## config.mk

```make
export PLATFORM = ihp-sg13g2
export DESIGN_NAME = alu_cmd_sequencer
export DESIGN_NICKNAME = d
export VERILOG_FILES = /design/src/rtl/alu_cmd_sequencer.sv
export SDC_FILE = /design/constraint.sdc
export NUM_CORES = 1
export LEC_CHECK = 0
export ABC_AREA = 1
export BUFFER_PORTS_ARGS = -buffer_cell sg13g2_buf_2
export CAP_MARGIN = 20
export CORE_AREA = 20 20 115 118
export DETAILED_ROUTE_END_ITERATION = 7
export DIE_AREA = 0 0 135 138
export PLACE_DENSITY = 0.72
export SETUP_SLACK_MARGIN = 0.02
export SLEW_MARGIN = 20
export SYNTH_ARGS = -nofsm -noshare
export SYNTH_HDL_FRONTEND = slang
export SYNTH_SLANG_ARGS = --single-unit
```

## constraint.sdc

```tcl
create_clock -name i_clk -period 0.9 [get_ports i_clk]
set_input_delay 0.18 -clock i_clk [delete_from_list [all_inputs] [get_ports i_clk]]
set_output_delay 0.18 -clock i_clk [all_outputs]
set_load 0.03 [all_outputs]
```

## src/rtl/alu_cmd_sequencer.sv

```systemverilog
// Collects opcode/A/B words from a byte stream, drives stable operands into the ALU,
// waits a fixed latency, then returns the captured result/status on a valid/ready port.
module alu_cmd_sequencer #(
  parameter int N   = 2,
  parameter int M   = 8,
  parameter int LAT = 1
) (
  input  logic         i_clk,
  input  logic         i_reset,
  input  logic [M-1:0] i_in_data,
  input  logic         i_in_valid,
  output logic         o_in_ready,
  output logic [N-1:0] o_alu_op,
  output logic [M-1:0] o_alu_arg_A,
  output logic [M-1:0] o_alu_arg_B,
  input  logic [M-1:0] i_alu_result,
  input  logic [3:0]   i_alu_status,
  output logic [M-1:0] o_out_result,
  output logic [3:0]   o_out_status,
  output logic         o_out_valid,
  input  logic         i_out_ready,
  output logic         o_busy,
  output logic         o_err,
  output logic [7:0]   o_done_cnt,
  output logic [2:0]   o_dbg_state
);

  localparam int CW = (LAT < 2) ? 1 : $clog2(LAT + 1);

  typedef enum logic [2:0] {
    IDLE  = 3'd0,
    GET_A = 3'd1,
    GET_B = 3'd2,
    ISSUE = 3'd3,
    RESP  = 3'd4
  } state_t;

  state_t         state, state_nxt;
  logic           in_xfer;
  logic           bad_op;
  logic [N-1:0]   op_hold;
  logic [M-1:0]   a_hold;
  logic [CW-1:0]  wait_cnt;

  // Handshakes: a word moves on a rising edge where i_in_valid && o_in_ready; a response
  // moves on a rising edge where o_out_valid && i_out_ready. Valid never drops before that edge.
  assign in_xfer = i_in_valid & o_in_ready;
  assign bad_op  = |i_in_data[M-1:N];

  always_ff @(posedge i_clk or negedge i_reset) begin
    if (!i_reset) state <= IDLE;
    else          state <= state_nxt;
  end

  always_comb begin
    state_nxt   = state;
    o_in_ready  = (state == IDLE) || (state == GET_A) || (state == GET_B);
    o_busy      = (state != IDLE);
    o_dbg_state = state;
    unique case (state)
      IDLE:    if (in_xfer && !bad_op) state_nxt = GET_A;
      GET_A:   if (in_xfer) state_nxt = GET_B;
      GET_B:   if (in_xfer) state_nxt = ISSUE;
      ISSUE:   if (wait_cnt == CW'(1)) state_nxt = RESP;
      RESP:    if (i_out_ready) state_nxt = IDLE;
      default: state_nxt = IDLE;
    endcase
  end

  always_ff @(posedge i_clk or negedge i_reset) begin
    if (!i_reset) begin
      op_hold      <= '0;
      a_hold       <= '0;
      wait_cnt     <= '0;
      o_alu_op     <= '0;
      o_alu_arg_A  <= '0;
      o_alu_arg_B  <= '0;
      o_out_result <= '0;
      o_out_status <= '0;
      o_out_valid  <= 1'b0;
      o_err        <= 1'b0;
      o_done_cnt   <= '0;
    end else begin
      o_err <= 1'b0;
      unique case (state)
        IDLE: begin
          if (in_xfer) begin
            if (bad_op) o_err   <= 1'b1;
            else        op_hold <= i_in_data[N-1:0];
          end
        end
        GET_A: if (in_xfer) a_hold <= i_in_data;
        GET_B: begin
          // ALU-facing operands only ever change here, so they stay stable through the wait.
          if (in_xfer) begin
            o_alu_op    <= op_hold;
            o_alu_arg_A <= a_hold;
            o_alu_arg_B <= i_in_data;
            wait_cnt    <= CW'(LAT);
          end
        end
        ISSUE: begin
          wait_cnt <= wait_cnt - CW'(1);
          if (wait_cnt == CW'(1)) begin
            o_out_result <= i_alu_result;
            o_out_status <= i_alu_status;
            o_out_valid  <= 1'b1;
          end
        end
        RESP: begin
          if (i_out_ready) begin
            o_out_valid <= 1'b0;
            o_done_cnt  <= o_done_cnt + 8'd1;
          end
        end
        default: ;
      endcase
    end
  end

endmodule

```

# Yosys cells after proc, flatten, opt, wreduce, memory -nomap -nowiden
# Cells that the tools add are included.
# word_totals
ff_bits	54
out_inout_bits	45
wordCells	56
n_memories	0
mem_bits_ro	0
inputBits	24
ram_bits	0
latch_bits	0
# op_classes
eq_ne	9
mul	0
add_sub_neg	2
n_lt_le_gt_ge	0
muxes	14
n_reduce_logical	17
shifts	0
bitwise	2
n_div	0
# op_table
operator	count
$mux W3	5
$pmux W3 S5	1
$reduce_and A2 Y1	5
$add A8 B1 Y8 const B	1
$ne A2 B2 Y1 const B	4
$eq A3 B2 Y1 const B	2
$mux W1	6
$reduce_and A3 Y1	2
$reduce_or A6 Y1	1
$reduce_and A5 Y1	1
$pmux W1 S2	2
$reduce_bool A2 Y1	2
$eq A3 B1 Y1 const B	1
$eq A3 B3 Y1 const B	1
$logic_not A3 Y1	1
$reduce_bool A3 Y1	1
$logic_or A1 B1 Y1	2
$ne A2 B1 Y1 const B	1
$and A1 B1 Y1	1
$logic_and A1 B1 Y1	1
$logic_not A1 Y1	1
$not A1 Y1	1
$sub A1 B1 Y1 const B	1

# Logic depth before layout (Yosys ltp)
# Gate-level depths: netlist (run 1).
# depth
depth_word	7
mapped_depth	7
depth_no_buf	7

# Least setup slack after synthesis (run 1)
# OpenSTA, ideal clock, no wires.
# synth_path
path_type	reg2reg
from	register state[0], in the netlist o_dbg_state[0]
to	register state[0], in the netlist o_dbg_state[0]
path_stages_with_launch	8
path_buffers	0
required_time_ps	781
arrival_ps	933
path_slack_ps	-151
setup_ps	119
path_cell_list	dfrbpq_1 > nand2_1 > inv_1 > nor2_1 > nand2_1 > nand3_1 > nand2_1 > nand2_1
# synth_between
elab_chain_cells	7
elab_cells_between_ends	16
# synth_lines
element	line_no	source
start: declaration	38	state_t state, state_nxt;
start signal: assignment	52	else state <= state_nxt;
$eq A3 B1 Y1 or $logic_not A3 Y1 (tied branches)	57	o_in_ready = (state == IDLE) || (state == GET_A) || (state == GET_B);
$logic_or A1 B1 Y1	57	
$logic_or A1 B1 Y1 *	57	
named net o_in_ready	12	output logic o_in_ready,
$and A1 B1 Y1 *	47	assign in_xfer = i_in_valid & o_in_ready;
$logic_and A1 B1 Y1	61	IDLE: if (in_xfer && !bad_op) state_nxt = GET_A;
$ne A2 B1 Y1 (no line)	n/a	
$reduce_and A5 Y1 (no line) *	n/a	
# The timed path passes the listed nets; every way through them passes the cells marked *.
# A chain may end at the register's enable or synchronous reset.

# Worst setup path after layout (run 1)
# layout_path
from	register state[2], in the netlist o_dbg_state[2]
to	register o_alu_arg_B[5]
# layout_between
elab_chain_cells	5
elab_cells_between_ends	7
# layout_lines
element	line_no	source
$eq A3 B1 Y1 or $logic_not A3 Y1 (tied branches)	57	
$logic_or A1 B1 Y1 (2 in a row)	57	
$and A1 B1 Y1	47	
$reduce_and A2 Y1 (no line) *	n/a	
end signal: assignment	98	o_alu_arg_B <= i_in_data;
end: declaration	15	output logic [M-1:0] o_alu_arg_B,
# Every way passes the cells marked *; elsewhere a longest branch is shown, timed or not.

==> impl_summary.txt, run 1 <==
----------------------------------------------------
[Clocking]
  Number of CTS-inserted buffers ... 9
  CTS clock-pin slew for the worst setup and hold paths ... about 0.05 ns
  Clock tree from TritonCTS ... built
  Total number of H-tree levels ... 3
  Buffer levels on the longest clock path ... 2
  Num Clock Sinks ... between 50 and 60
  Post-cts hold buffer count ... 0
  Insertion delay to the later sink of the worst-skew pair ... around 0.23 ns
  CTS Root Buffer Type ... sg13g2_buf_4

[Synth]
  Post-Synthesis Net Count ... between 200 and 250
  Post-synthesis sequential area ratio ... 66.0%
  Gate Count Post-Synth ... 190
  Largest cells by area after synthesis ... sg13g2_dfrbpq_1 (66%), sg13g2_mux2_1 (10%), sg13g2_nor2_1 (4.0%), sg13g2_nand2_1 (3.8%), sg13g2_o21ai_1 (2.7%)
  Average cell area after synthesis ... about 21 µm²
  Count of yosys warnings during synthesis ... 1
  Unique masters post-synth ... 23
  Most repeated cell in the gate-level netlist after synthesis ... sg13g2_dfrbpq_1
  Top cell types by occurrence after synthesis ... sg13g2_dfrbpq_1 (54), sg13g2_mux2_1 (22), sg13g2_nor2_1 (22)
  Post-synthesis cell type with the largest combined area ... sg13g2_dfrbpq_1
  Seq cells post-synth ... 54
  Mapped Area ... 0.00401 mm²
  Primary flip-flop cell chosen by synthesis mapping ... sg13g2_dfrbpq_1
  Synth top area share ... around 66%

[Timing]
  Max-fanout violation count ... 0
  Worst hold slack ... between 0.1 and 0.15 ns
  Setup violations, final ... 41
  Transition time at the pin with the least slew margin ... 0.202 ns
  Number of hold violations in the final report ... 0
  Worst Clk Skew ... between 0.006 and 0.007 ns
  Min Tclk post-route ... just under 1 ns
  Final cycle utilization of the critical path ... 107%
  Slack of the critical path ... -0.0655 ns
  Fmax achieved ... about 1.0 GHz
  Relative slew slack ... 91.9%
  Setup repair after global routing missed its margin ... true
  Count of pins over their slew limit ... 0

[Power and ir drop]
  Total chip power ... 9580 µW
  Power Density ... 1700 mW/mm²
  Static Leak ... 0.249 µW
  Peak supply drop ... between 10 and 15 mV

[Placement]
  Placed cell count ... approximately 290
  Detailed placer's ending HPWL ... approximately 5900 µm
  Count of input and output buffers ... 68
  Setup slack at placement ... -0.0549 ns
  GPL Wtd Cong ... about 0.52

[Cells and area]
  Post-route core utilization ... about 63%
  Antenna Diode Count ... 0
  NumNets Final ... around 350
  Number of standard cells in the final layout excluding fillers ... 329
  Area growth from synthesis to layout ... 40.5%
  Share of final-layout standard cells stronger than drive strength 1 ... between 40% and 50%
  Final-layout fill cell count ... approximately 450

[Worst setup path]
  Maximum fanout count along the critical path ... 7
  Worst Path Required ... just over 1 ns
  Cell depth of the worst flop-to-flop path ... 6
  Path type of the worst setup path ... reg -> reg
  Worst Setup End Kind ... flip-flop
  Sort of element at the start of the critical path ... flip-flop
  Arrival @ worst endpoint ... 1.08 ns

[Floorplan]
  Die footprint ... 0.0186 mm²
  Number of core rows ... 25
  Floorplan core area ... 0.00894 mm²
  Starting Density ... between 40 and 50%
  Vertical die dimension ... about 140 µm
  Die span in x ... about 140 µm
  Tap cell count ... 0
  I/O Pins ... 69

[Outcome]
  Violations in the final reports ... setup timing
  Result of the run ... finished, violations left

[Route]
  DRC errors left ... 0
  ANT nets after route ... 0
  Post-Route WL ... between 8000 and 9000 µm
  Initial DRC count ... 66
  Via-per-instance ratio ... around 5.3
  DRT Pass-1 Iters ... 4
  Via count ... about 1700
  Routed length per instance ... around 25 µm

[GRT]
  Initial antenna violation count ... 0
  Via count of the first global-routing pass ... roughly 1800
  GR Overflow Total ... 0
  Largest net degree at the start of global routing ... 9
  Global-route total usage across every layer ... under 10%
  Wire length of the first global-routing pass ... ~12000 µm

[Job]
  Number of max-cap violations ... 0

[Worst hold path]
  Tightest Hold Check Type ... in -> reg
  Worst hold path depth ... 2

----------------------------------------------------
[worst max-delay path, stage by stage, from the launching register on]
cell,delay (ns)
sg13g2_dfrbpq_2,0.23
sg13g2_nor4_2,0.19
sg13g2_buf_2,0.16
sg13g2_buf_8,0.10
sg13g2_buf_1,0.08
sg13g2_nor2_1,0.03
sg13g2_a21oi_1,0.06
[final timing paths]
kind	start	endpoint	slack (ns)
worst min-delay path	i_out_ready	o_dbg_state[2]$_DFFE_PN0P_	0.12
worst max-delay path	o_dbg_state[2]$_DFFE_PN0P_	o_alu_arg_B[5]$_DFFE_PN0P_	-0.07
worst max register to register	o_dbg_state[2]$_DFFE_PN0P_	o_alu_arg_B[5]$_DFFE_PN0P_	-0.07
min in group asynchronous	i_reset	o_out_status[0]$_DFFE_PN0P_	0.20
max in group asynchronous	i_reset	o_out_result[3]$_DFFE_PN0P_	0.42
worst min register to register	o_done_cnt[2]$_DFFE_PN0P_	o_done_cnt[2]$_DFFE_PN0P_	0.29
[cell families after synthesis]
family | after synthesis | share of synthesized area (%)
xor+xnor | 5 | 1.81
simple gates | 65 | 13.3
mux | 22 | 9.95
flops | 54 | 66.0
buf+inv | 23 | 4.21
compound gates | 21 | 4.75
[layer usage]
metal   vias up  global-route usage, %  routed length (µm)
Metal1      939                      -                   -
Metal2      772                   15.6                4860
Metal3       34                   8.44                3210
Metal4        0                 0.0987                 193
Metal5        -                      0                   0
[what timing repair did]
item / in CTS / in global routing
resized for setup: 26 / 33
setup buffers: 14 / 15
hold endpoints to repair: 0 / 0
setup endpoints to repair: 37 / 55
pin swaps: 7 / 11
cloned: 0 / 0
[flip-flops by register name, indices dropped and copies added, names as in the netlist]
| name | cells |
|---|---|
| o_alu_arg_B | 8 |
| o_err | 1 |
| o_done_cnt | 8 |
| o_out_status | 4 |
| wait_cnt | 1 |
| op_hold | 2 |
| o_out_valid | 1 |
| a_hold | 8 |
| o_out_result | 8 |
| o_alu_op | 2 |
| o_dbg_state | 3 |
| o_alu_arg_A | 8 |
[metrics by stage]
| step | setup TNS, ns | cell area (µm²) |
|---|---|---|
| 2_1_floorplan | -0.348 | 4060 |
| 3_3_place_gp | -0.262 | 4920 |
| 3_5_place_dp | -0.636 | 4920 |
| 4_1_cts | -0.351 | 5350 |
| 5_1_grt | -3.86 | 5640 |
| 6_report | -1.02 | 5640 |
[power breakdown]
group / total, µW / switching (µW) / internal, µW
clock network: 966 / 527 / 438
registers: 5010 / 385 / 4630
logic: 3600 / 1870 / 1730
total: 9580 / 2790 / 6790
[layout by cell type, fill, tap and decap left out, types with 2 or more instances in the layout]
cell type / netlist / routed
sg13g2_nor3_1: 4 / 3
sg13g2_nor2b_1: 3 / 2
sg13g2_xnor2_1: 3 / 3
sg13g2_o21ai_1: 12 / 12
sg13g2_inv_2: 0 / 4
sg13g2_buf_8: 1 / 17
sg13g2_nor2_2: 2 / 13
sg13g2_nand2_1: 21 / 15
sg13g2_inv_1: 17 / 15
sg13g2_nor2_1: 22 / 11
sg13g2_dfrbpq_2: 0 / 6
sg13g2_buf_1: 2 / 38
sg13g2_a21oi_1: 9 / 2
sg13g2_nor2b_2: 1 / 2
sg13g2_buf_4: 2 / 14
sg13g2_nand3_1: 4 / 4
sg13g2_buf_2: 1 / 74
sg13g2_mux2_1: 22 / 22
sg13g2_nand4_1: 3 / 3
sg13g2_a21oi_2: 0 / 7
sg13g2_nand2_2: 2 / 8
sg13g2_xor2_1: 2 / 2
sg13g2_dfrbpq_1: 54 / 48
[area by class of cell]
class	instances	area [µm²]	share of cell area [%]
timing repair buffer	129	1380	24.6
clock buffer	14	167	2.96
sequential	54	2660	47.1
inverter	17	99.8	1.77
multi-input combinational	113	1320	23.4
clock inverter	2	10.9	0.193
No activity file was read; power rests on OpenSTA's default activity.
==> run 2: changes to the inputs <==
- PLACE_DENSITY: 0.72 -> 0.75
==> impl_summary.txt, run 2 (synthesized netlist as in run 1, its figures left out) <==
----------------------------------------------------
[Outcome]
  Result of the run ... finished, violations left (unchanged)
  Violations in the final reports ... setup timing (unchanged)

[Worst setup path]
  Crit-path leading delay family ... flip-flops (was buffers and inverters)
  Arrival @ worst endpoint ... 0.80 ns (was 1.08 ns)
  Number of cells on the critical path ... 4 (was 6)
  Cell with the biggest individual delay on the critical path ... sg13g2_dfrbpq_2 (unchanged)
  Worst Path Required ... 0.72 ns (was 1.01 ns)
  Buffers plus inverters on the worst setup path ... 2 (was 3)
  Cell depth of the worst flop-to-flop path ... 9 (was 6)
  Largest incremental delay on the critical path ... 0.22 ns (was 0.23 ns)
  Worst Setup End Kind ... primary output (was flip-flop)
  Maximum fanout count along the critical path ... 7 (unchanged)
  Path type of the worst setup path ... reg -> out (was reg -> reg)
  Sort of element at the start of the critical path ... flip-flop (unchanged)
  Cell-by-cell listing of the critical path ... buf_1 -> nor2_2 -> nand2_2 -> buf_8 (was nor4_2 -> buf_2 -> buf_8 -> buf_1 -> nor2_1 -> a21oi_1)

[Power and ir drop]
  Total chip power ... 9490 µW (was 9580 µW)
  Peak supply drop ... 11.1 mV (was 10.5 mV)
  Static Leak ... 0.255 µW (was 0.249 µW)
  Power Density ... 1710 mW/mm² (was 1700 mW/mm²)

[Route]
  DRC errors left ... 0 (unchanged)
  DRT Pass-1 Iters ... 4 (unchanged)
  Metal2 routed wirelength after detailed routing ... 4660 µm (was 4860 µm)
  Initial DRC count ... 54 (was 66)
  Routed length per instance ... 25.3 µm (was 25.1 µm)
  Metal4 wire length ... 187 µm (was 193 µm)
  Via count ... 1732 (was 1745)
  Top Layer Used ... Metal4 (unchanged)
  Total length of routed Metal3 wires ... 3220 µm (was 3210 µm)
  Post-Route WL ... 8060 µm (was 8260 µm)
  Via-per-instance ratio ... 5.43 (was 5.30)
  ANT nets after route ... 0 (unchanged)

[Worst hold path]
  Worst hold path depth ... 2 (unchanged)
  Tightest Hold Check Type ... in -> reg (unchanged)

[Timing]
  Relative slew slack ... 91.1% (was 91.9%)
  Transition time at the pin with the least slew margin ... 0.224 ns (was 0.202 ns)
  Fmax achieved ... 1.02 GHz (was 1.04 GHz)
  Max-fanout violation count ... 0 (unchanged)
  Setup violations, final ... 36 (was 41)
  Setup repair after global routing missed its margin ... true (unchanged)
  Final cycle utilization of the critical path ... 109% (was 107%)
  Slack of the critical path ... -0.0781 ns (was -0.0655 ns)
  Count of pins over their slew limit ... 0 (unchanged)
  Min Tclk post-route ... 0.978 ns (was 0.966 ns)
  Worst Clk Skew ... 0.00916 ns (was 0.00649 ns)
  Number of hold violations in the final report ... 0 (unchanged)

[Clocking]
  Number of CTS-inserted buffers ... 9 (unchanged)
  Num Clock Sinks ... 54 (unchanged)
  Buffer levels on the longest clock path ... 2 (unchanged)
  Total number of H-tree levels ... 3 (unchanged)
  CTS clock-pin slew for the worst setup and hold paths ... 0.04 ns (was 0.05 ns)
  Insertion delay to the later sink of the worst-skew pair ... 0.23 ns (about the same)
  Post-cts hold buffer count ... 0 (unchanged)
  CTS Root Buffer Type ... sg13g2_buf_4 (unchanged)
  Clock tree from TritonCTS ... built (unchanged)

[Placement]
  Count of input and output buffers ... 68 (unchanged)
  GPL Wtd Cong ... 0.520 (was 0.516)
  Placed cell count ... 280 (was 286)
  Setup slack at placement ... -0.0455 ns (was -0.0549 ns)
  Detailed placer's ending HPWL ... 5970 µm (was 5930 µm)

[Cells and area]
  Final-layout fill cell count ... 440 (was 452)
  Number of standard cells in the final layout excluding fillers ... 319 (was 329)
  Antenna Diode Count ... 0 (unchanged)
  Multi-input gate area ... 0.00133 mm² (was 0.00132 mm²)
  NumNets Final ... 338 (was 348)
  Post-route core utilization ... 62.3% (was 63.1%)
  Register area ... 0.00266 mm² (unchanged)
  Share of final-layout standard cells stronger than drive strength 1 ... 45.8% (was 44.7%)
  Most common cell after layout, fill and taps aside ... sg13g2_buf_2 (unchanged)
  Commonest non-fill, non-tap cells in the layout ... sg13g2_buf_2 (75), sg13g2_dfrbpq_1 (48), sg13g2_buf_1 (31) (was sg13g2_buf_2 (74), sg13g2_dfrbpq_1 (48), sg13g2_buf_1 (38))
  Area growth from synthesis to layout ... 38.8% (was 40.5%)

[GRT]
  Largest net degree at the start of global routing ... 9 (unchanged)
  Global-route total usage across every layer ... 5.79% (was 5.85%)
  Via count of the first global-routing pass ... 1731 (was 1831)
  Wire length of the first global-routing pass ... 11700 µm (was 12000 µm)
  Initial antenna violation count ... 0 (unchanged)
  GR Overflow Total ... 0 (unchanged)

[Floorplan]
  I/O Pins ... 69 (unchanged)
  Starting Density ... 44.9% (unchanged)
  Tap cell count ... 0 (unchanged)
  Die footprint ... 0.0186 mm² (unchanged)
  Die span in x ... 135 µm (unchanged)
  Floorplan core area ... 0.00894 mm² (unchanged)
  Number of core rows ... 25 (unchanged)
  Vertical die dimension ... 138 µm (unchanged)

[Job]
  Number of max-cap violations ... 0 (unchanged)

----------------------------------------------------
run 2: cell count changes in the layout (fill, tap and decap cells not counted), moves of 2 or more:
cell,change
sg13g2_buf_1,-7
sg13g2_buf_8,-5
sg13g2_nor2_1,-5
sg13g2_nor2_2,+5
sg13g2_a21oi_1,+2
sg13g2_a21oi_2,-2
sg13g2_buf_16,+2
sg13g2_inv_2,-2
run 2: layout make-up:
class,count,share of cell area (%)
Sequential cell,54,47.7
Clock inverter,2,0.196
Inverter,17,1.83
Timing Repair Buffer,119,23.4
Multi-Input combinational cell,113,23.9
Clock buffer,14,3.00
run 2: final timing paths:
path	start	to	slack, ns
max	o_dbg_state[0]$_DFFE_PN0P_	o_busy	-0.08
max reg2reg	o_dbg_state[1]$_DFFE_PN0P_	o_done_cnt[6]$_DFFE_PN0P_	-0.08
min	i_out_ready	o_dbg_state[2]$_DFFE_PN0P_	0.13
min in group asynchronous	i_reset	o_out_result[1]$_DFFE_PN0P_	0.21
max in group asynchronous	i_reset	o_alu_arg_B[1]$_DFFE_PN0P_	0.22
min reg2reg	a_hold[3]$_DFFE_PN0P_	a_hold[3]$_DFFE_PN0P_	0.29
run 2: worst reg2reg max path, stage by stage, from the launching register on:
cell,delay [ns]
sg13g2_dfrbpq_2,0.22
sg13g2_nor2_2,0.09
sg13g2_nand2_2,0.07
sg13g2_nor2b_2,0.08
sg13g2_nand3_1,0.09
sg13g2_buf_4,0.11
sg13g2_buf_1,0.07
sg13g2_nor2b_1,0.06
sg13g2_nor2_1,0.04
sg13g2_nor2_1,0.05
run 2: stage by stage:
stage	area (µm²)	hold slack, ns	setup TNS, ns
after floorplan	4060	0.261	-0.348
after global placement	4890	0.278	-0.449
after detailed placement	4890	0.278	-0.573
after CTS	5290	0.122	-0.221
after global routing	5560	0.113	-3.20
final	5560	0.133	-1.14
run 2: power breakdown:
| group | total [µW] | internal (µW) | switching, µW |
|---|---|---|---|
| clock network | 945 | 438 | 507 |
| registers | 5040 | 4630 | 413 |
| logic | 3510 | 1680 | 1830 |
run 2: timing repair:
item                       4_1_cts  5_1_grt
gates resized for setup         24       32
pin swaps                        5       13
setup buffers                    9       14
setup endpoints to repair       25       48
hold endpoints to repair         0        0
run 2: layer usage:
| layer | GRT usage [%] | vias to the layer above |
|---|---|---|
| Metal3 | 8.12 | 32 |
| Metal5 | 0 | - |
| Metal4 | 0 | 0 |
| Metal2 | 15.9 | 782 |
| Metal1 | - | 918 |
==> run 3: changes to the inputs <==
- ABC_AREA: 1 -> default
- CORE_AREA: 20 20 115 118 -> 20 20 116 119
- DIE_AREA: 0 0 135 138 -> 0 0 136 139
==> impl_summary.txt, run 3 <==
----------------------------------------------------
[Timing]
  Relative slew slack ... 91.3% (was 91.1%)
  Number of hold violations in the final report ... 0 (unchanged)
  Min Tclk post-route ... 0.964 ns (was 0.978 ns)
  Worst hold slack ... 0.123 ns (was 0.133 ns)
  Final cycle utilization of the critical path ... 107% (was 109%)
  Worst Clk Skew ... 0.00476 ns (was 0.00916 ns)
  Transition time at the pin with the least slew margin ... 0.218 ns (was 0.224 ns)
  Setup repair after global routing missed its margin ... true (unchanged)
  Fmax achieved ... 1.04 GHz (was 1.02 GHz)
  Setup violations, final ... 22 (was 36)
  Total Neg Setup Slack ... -0.770 ns (was -1.14 ns)
  Slack of the critical path ... -0.0643 ns (was -0.0781 ns)
  Max-fanout violation count ... 0 (unchanged)
  Count of pins over their slew limit ... 0 (unchanged)

[Synth]
  Unique masters post-synth ... 28 (was 23)
  Synth top area share ... 63.3% (was 66.0%)
  Seq cells post-synth ... 54 (unchanged)
  Count of yosys warnings during synthesis ... 1 (unchanged)
  Primary flip-flop cell chosen by synthesis mapping ... sg13g2_dfrbpq_1 (unchanged)
  Top cell types by occurrence after synthesis ... sg13g2_dfrbpq_1 (54), sg13g2_mux2_1 (32), sg13g2_mux2_2 (8) (was sg13g2_dfrbpq_1 (54), sg13g2_mux2_1 (22), sg13g2_nor2_1 (22))
  Largest cells by area after synthesis ... sg13g2_dfrbpq_1 (63%), sg13g2_mux2_1 (14%), sg13g2_mux2_2 (3.8%), sg13g2_buf_8 (2.3%), sg13g2_buf_16 (2.2%) (was sg13g2_dfrbpq_1 (66%), sg13g2_mux2_1 (10%), sg13g2_nor2_1 (4.0%), sg13g2_nand2_1 (3.8%), sg13g2_o21ai_1 (2.7%))
  Most repeated cell in the gate-level netlist after synthesis ... sg13g2_dfrbpq_1 (unchanged)
  Post-synthesis sequential area ratio ... 63.3% (was 66.0%)
  Post-synthesis cell type with the largest combined area ... sg13g2_dfrbpq_1 (unchanged)
  Average cell area after synthesis ... 26.3 µm² (was 21.1 µm²)
  Post-Synthesis Net Count ... 183 (was 214)
  Mapped Area ... 0.00418 mm² (was 0.00401 mm²)
  Gate Count Post-Synth ... 159 (was 190)

[Power and ir drop]
  Total chip power ... 9040 µW (was 9490 µW)
  Power Density ... 1610 mW/mm² (was 1710 mW/mm²)
  Peak supply drop ... 10.2 mV (was 11.1 mV)
  Static Leak ... 0.263 µW (was 0.255 µW)

[Floorplan]
  Vertical die dimension ... 139 µm (was 138 µm)
  Number of core rows ... 25 (unchanged)
  Die span in x ... 136 µm (was 135 µm)
  Tap cell count ... 0 (unchanged)
  Floorplan core area ... 0.00903 mm² (was 0.00894 mm²)
  Starting Density ... 46.3% (was 44.9%)
  Die footprint ... 0.0189 mm² (was 0.0186 mm²)
  I/O Pins ... 69 (unchanged)

[Clocking]
  Clock tree from TritonCTS ... built (unchanged)
  Buffer levels on the longest clock path ... 2 (unchanged)
  Number of CTS-inserted buffers ... 9 (unchanged)
  Insertion delay to the later sink of the worst-skew pair ... 0.24 ns (was 0.23 ns)
  CTS Root Buffer Type ... sg13g2_buf_4 (unchanged)
  Total number of H-tree levels ... 3 (unchanged)
  Num Clock Sinks ... 54 (unchanged)
  CTS clock-pin slew for the worst setup and hold paths ... 0.05 ns (was 0.04 ns)

[GRT]
  Busiest grt layer ... Metal2 (unchanged)
  Grt Metal2 use ... 13.4% (was 15.9%)
  Wire length of the first global-routing pass ... 11600 µm (was 11700 µm)
  Initial antenna violation count ... 0 (unchanged)
  GR Overflow Total ... 0 (unchanged)
  Largest net degree at the start of global routing ... 9 (unchanged)
  Global Route Metal3 Usage ... 9.59% (was 8.12%)
  Via count of the first global-routing pass ... 1713 (was 1731)
  GR Layer Usage Metal4 ... 0% (unchanged)
  Global-route total usage across every layer ... 5.66% (was 5.79%)

[Worst setup path]
  Start of the worst register-to-register path ... o_dbg_state[0]$_DFFE_PN0P_ (was o_dbg_state[1]$_DFFE_PN0P_)
  Worst Setup End Kind ... primary output (unchanged)
  Maximum fanout count along the critical path ... 4 (was 7)
  R2r setup slk ... -0.05 ns (was -0.08 ns)
  Worst Path Required ... 0.72 ns (about the same)
  Sort of element at the start of the critical path ... flip-flop (unchanged)
  Reg2reg end ... o_out_status[3]$_DFFE_PN0P_ (was o_done_cnt[6]$_DFFE_PN0P_)
  Path type of the worst setup path ... reg -> out (unchanged)
  Cell depth of the worst flop-to-flop path ... 6 (was 9)
  Arrival @ worst endpoint ... 0.78 ns (was 0.80 ns)

[Cells and area]
  Commonest non-fill, non-tap cells in the layout ... sg13g2_buf_2 (69), sg13g2_dfrbpq_1 (48), sg13g2_mux2_1 (32) (was sg13g2_buf_2 (75), sg13g2_dfrbpq_1 (48), sg13g2_buf_1 (31))
  NumNets Final ... 299 (was 338)
  Most common cell after layout, fill and taps aside ... sg13g2_buf_2 (unchanged)
  Share of final-layout standard cells stronger than drive strength 1 ... 46.8% (was 45.8%)
  Final design instance area without fill ... 0.00560 mm² (was 0.00556 mm²)
  Antenna Diode Count ... 0 (unchanged)
  Area growth from synthesis to layout ... 34.0% (was 38.8%)

[Route]
  Post-Route WL ... 7630 µm (was 8060 µm)
  DRT Pass-1 Iters ... 4 (unchanged)
  Via count ... 1536 (was 1732)
  Via-per-instance ratio ... 5.49 (was 5.43)
  ANT nets after route ... 0 (unchanged)
  Initial DRC count ... 98 (was 54)
  DRC errors left ... 0 (unchanged)
  Routed length per instance ... 27.2 µm (was 25.3 µm)

[Placement]
  Count of input and output buffers ... 68 (unchanged)
  Setup slack at placement ... -0.0447 ns (was -0.0455 ns)
  GPL Wtd Cong ... 0.552 (was 0.520)
  Cell area after placement ... 0.00503 mm² (was 0.00489 mm²)
  Detailed placer's ending HPWL ... 5800 µm (was 5970 µm)

[Worst hold path]
  Hold-critical path endpoint ... o_out_result[6]$_DFFE_PN0P_ (was o_dbg_state[2]$_DFFE_PN0P_)
  Worst Hold Launch ... i_alu_result[6] (was i_out_ready)
  Tightest Hold Check Type ... in -> reg (unchanged)
  Worst hold path depth ... 2 (unchanged)

[Outcome]
  Violations in the final reports ... setup timing (unchanged)
  Result of the run ... finished, violations left (unchanged)

[Job]
  Number of max-cap violations ... 0 (unchanged)

----------------------------------------------------
[run 3: cell count changes in the layout (fill, tap and decap cells not counted), sizes merged, moves of 4 or more]
cell / delta
inv: -12
mux2: +18
nor2: -20
nor4: +4
nand2b: +4
o21ai: -8
nand2: -18
a21oi: -4
buf: -7
[run 3: what timing repair did]
item / CTS / global route
pin swaps: 2 / 7
resized for setup: 20 / 20
endpoints found under the setup margin: 24 / 44
setup buffers: 4 / 7
hold buffers: 0 / 0
[run 3: area by class of cell]
| type | count | area [µm²] |
|---|---|---|
| Timing Repair Buffer | 112 | 1360 |
| Fill cell | 435 | 3430 |
| Multi-Input combinational cell | 93 | 1370 |
| Sequential cell | 54 | 2660 |
| Clock inverter | 2 | 10.9 |
| Clock buffer | 14 | 167 |
| Inverter | 5 | 32.7 |
[run 3: per-stage QoR]
step,util [%],cells
6_report,62.0,280
5_1_grt,62.0,280
4_1_cts,59.4,273
3_5_place_dp,55.7,253
3_3_place_gp,55.7,253
2_1_floorplan,-,159
[run 3: worst max path at each step]
stage                                     from                           to  slack, ns  cells past startpoint
finish              o_dbg_state[0]$_DFFE_PN0P_                   o_in_ready      -0.06                      4
global route        o_dbg_state[0]$_DFFE_PN0P_                   o_in_ready      -0.10                      4
CTS                 o_dbg_state[0]$_DFFE_PN0P_                       o_busy      -0.09                      4
detailed placement                  i_in_valid       op_hold[0]$_DFFE_PN0P_      -0.04                      5
global placement    o_dbg_state[0]$_DFFE_PN0P_   o_alu_arg_B[2]$_DFFE_PN0P_      -0.03                      4
floorplan           o_dbg_state[1]$_DFFE_PN0P_  o_out_result[1]$_DFFE_PN0P_       -0.1                      5
[run 3: power breakdown]
group / switching (µW) / total (µW) / internal [µW]
clock: 519 / 957 / 437
combinational: 1520 / 3120 / 1610
sequential: 369 / 4960 / 4590
total: 2400 / 9040 / 6630
[run 3: logic make-up (layout without fill, tap and decap cells)]
kind of cell | Yosys count | after routing | synth area share (%)
AO/OA/AOI/OAI | 10 | 10 | 2.21
XOR/XNOR | 8 | 8 | 2.78
buffers and inverters | 12 | 133 | 5.47
flip-flops | 54 | 54 | 63.3
multiplexers | 40 | 40 | 17.7
AND/OR/NAND/NOR | 35 | 35 | 8.51
[run 3: worst max-delay path: stages, from the launching register on]
cell and delay, ns:
sg13g2_dfrbpq_2 0.22, sg13g2_buf_8 0.09, sg13g2_buf_8 0.07, sg13g2_a21oi_2 0.07, sg13g2_buf_8 0.09
[run 3: layer usage]
metal | wire length, µm | vias up
Metal4 | 23 | 0
Metal1 | - | 847
Metal5 | 0 | -
Metal3 | 3560 | 6
Metal2 | 4040 | 683
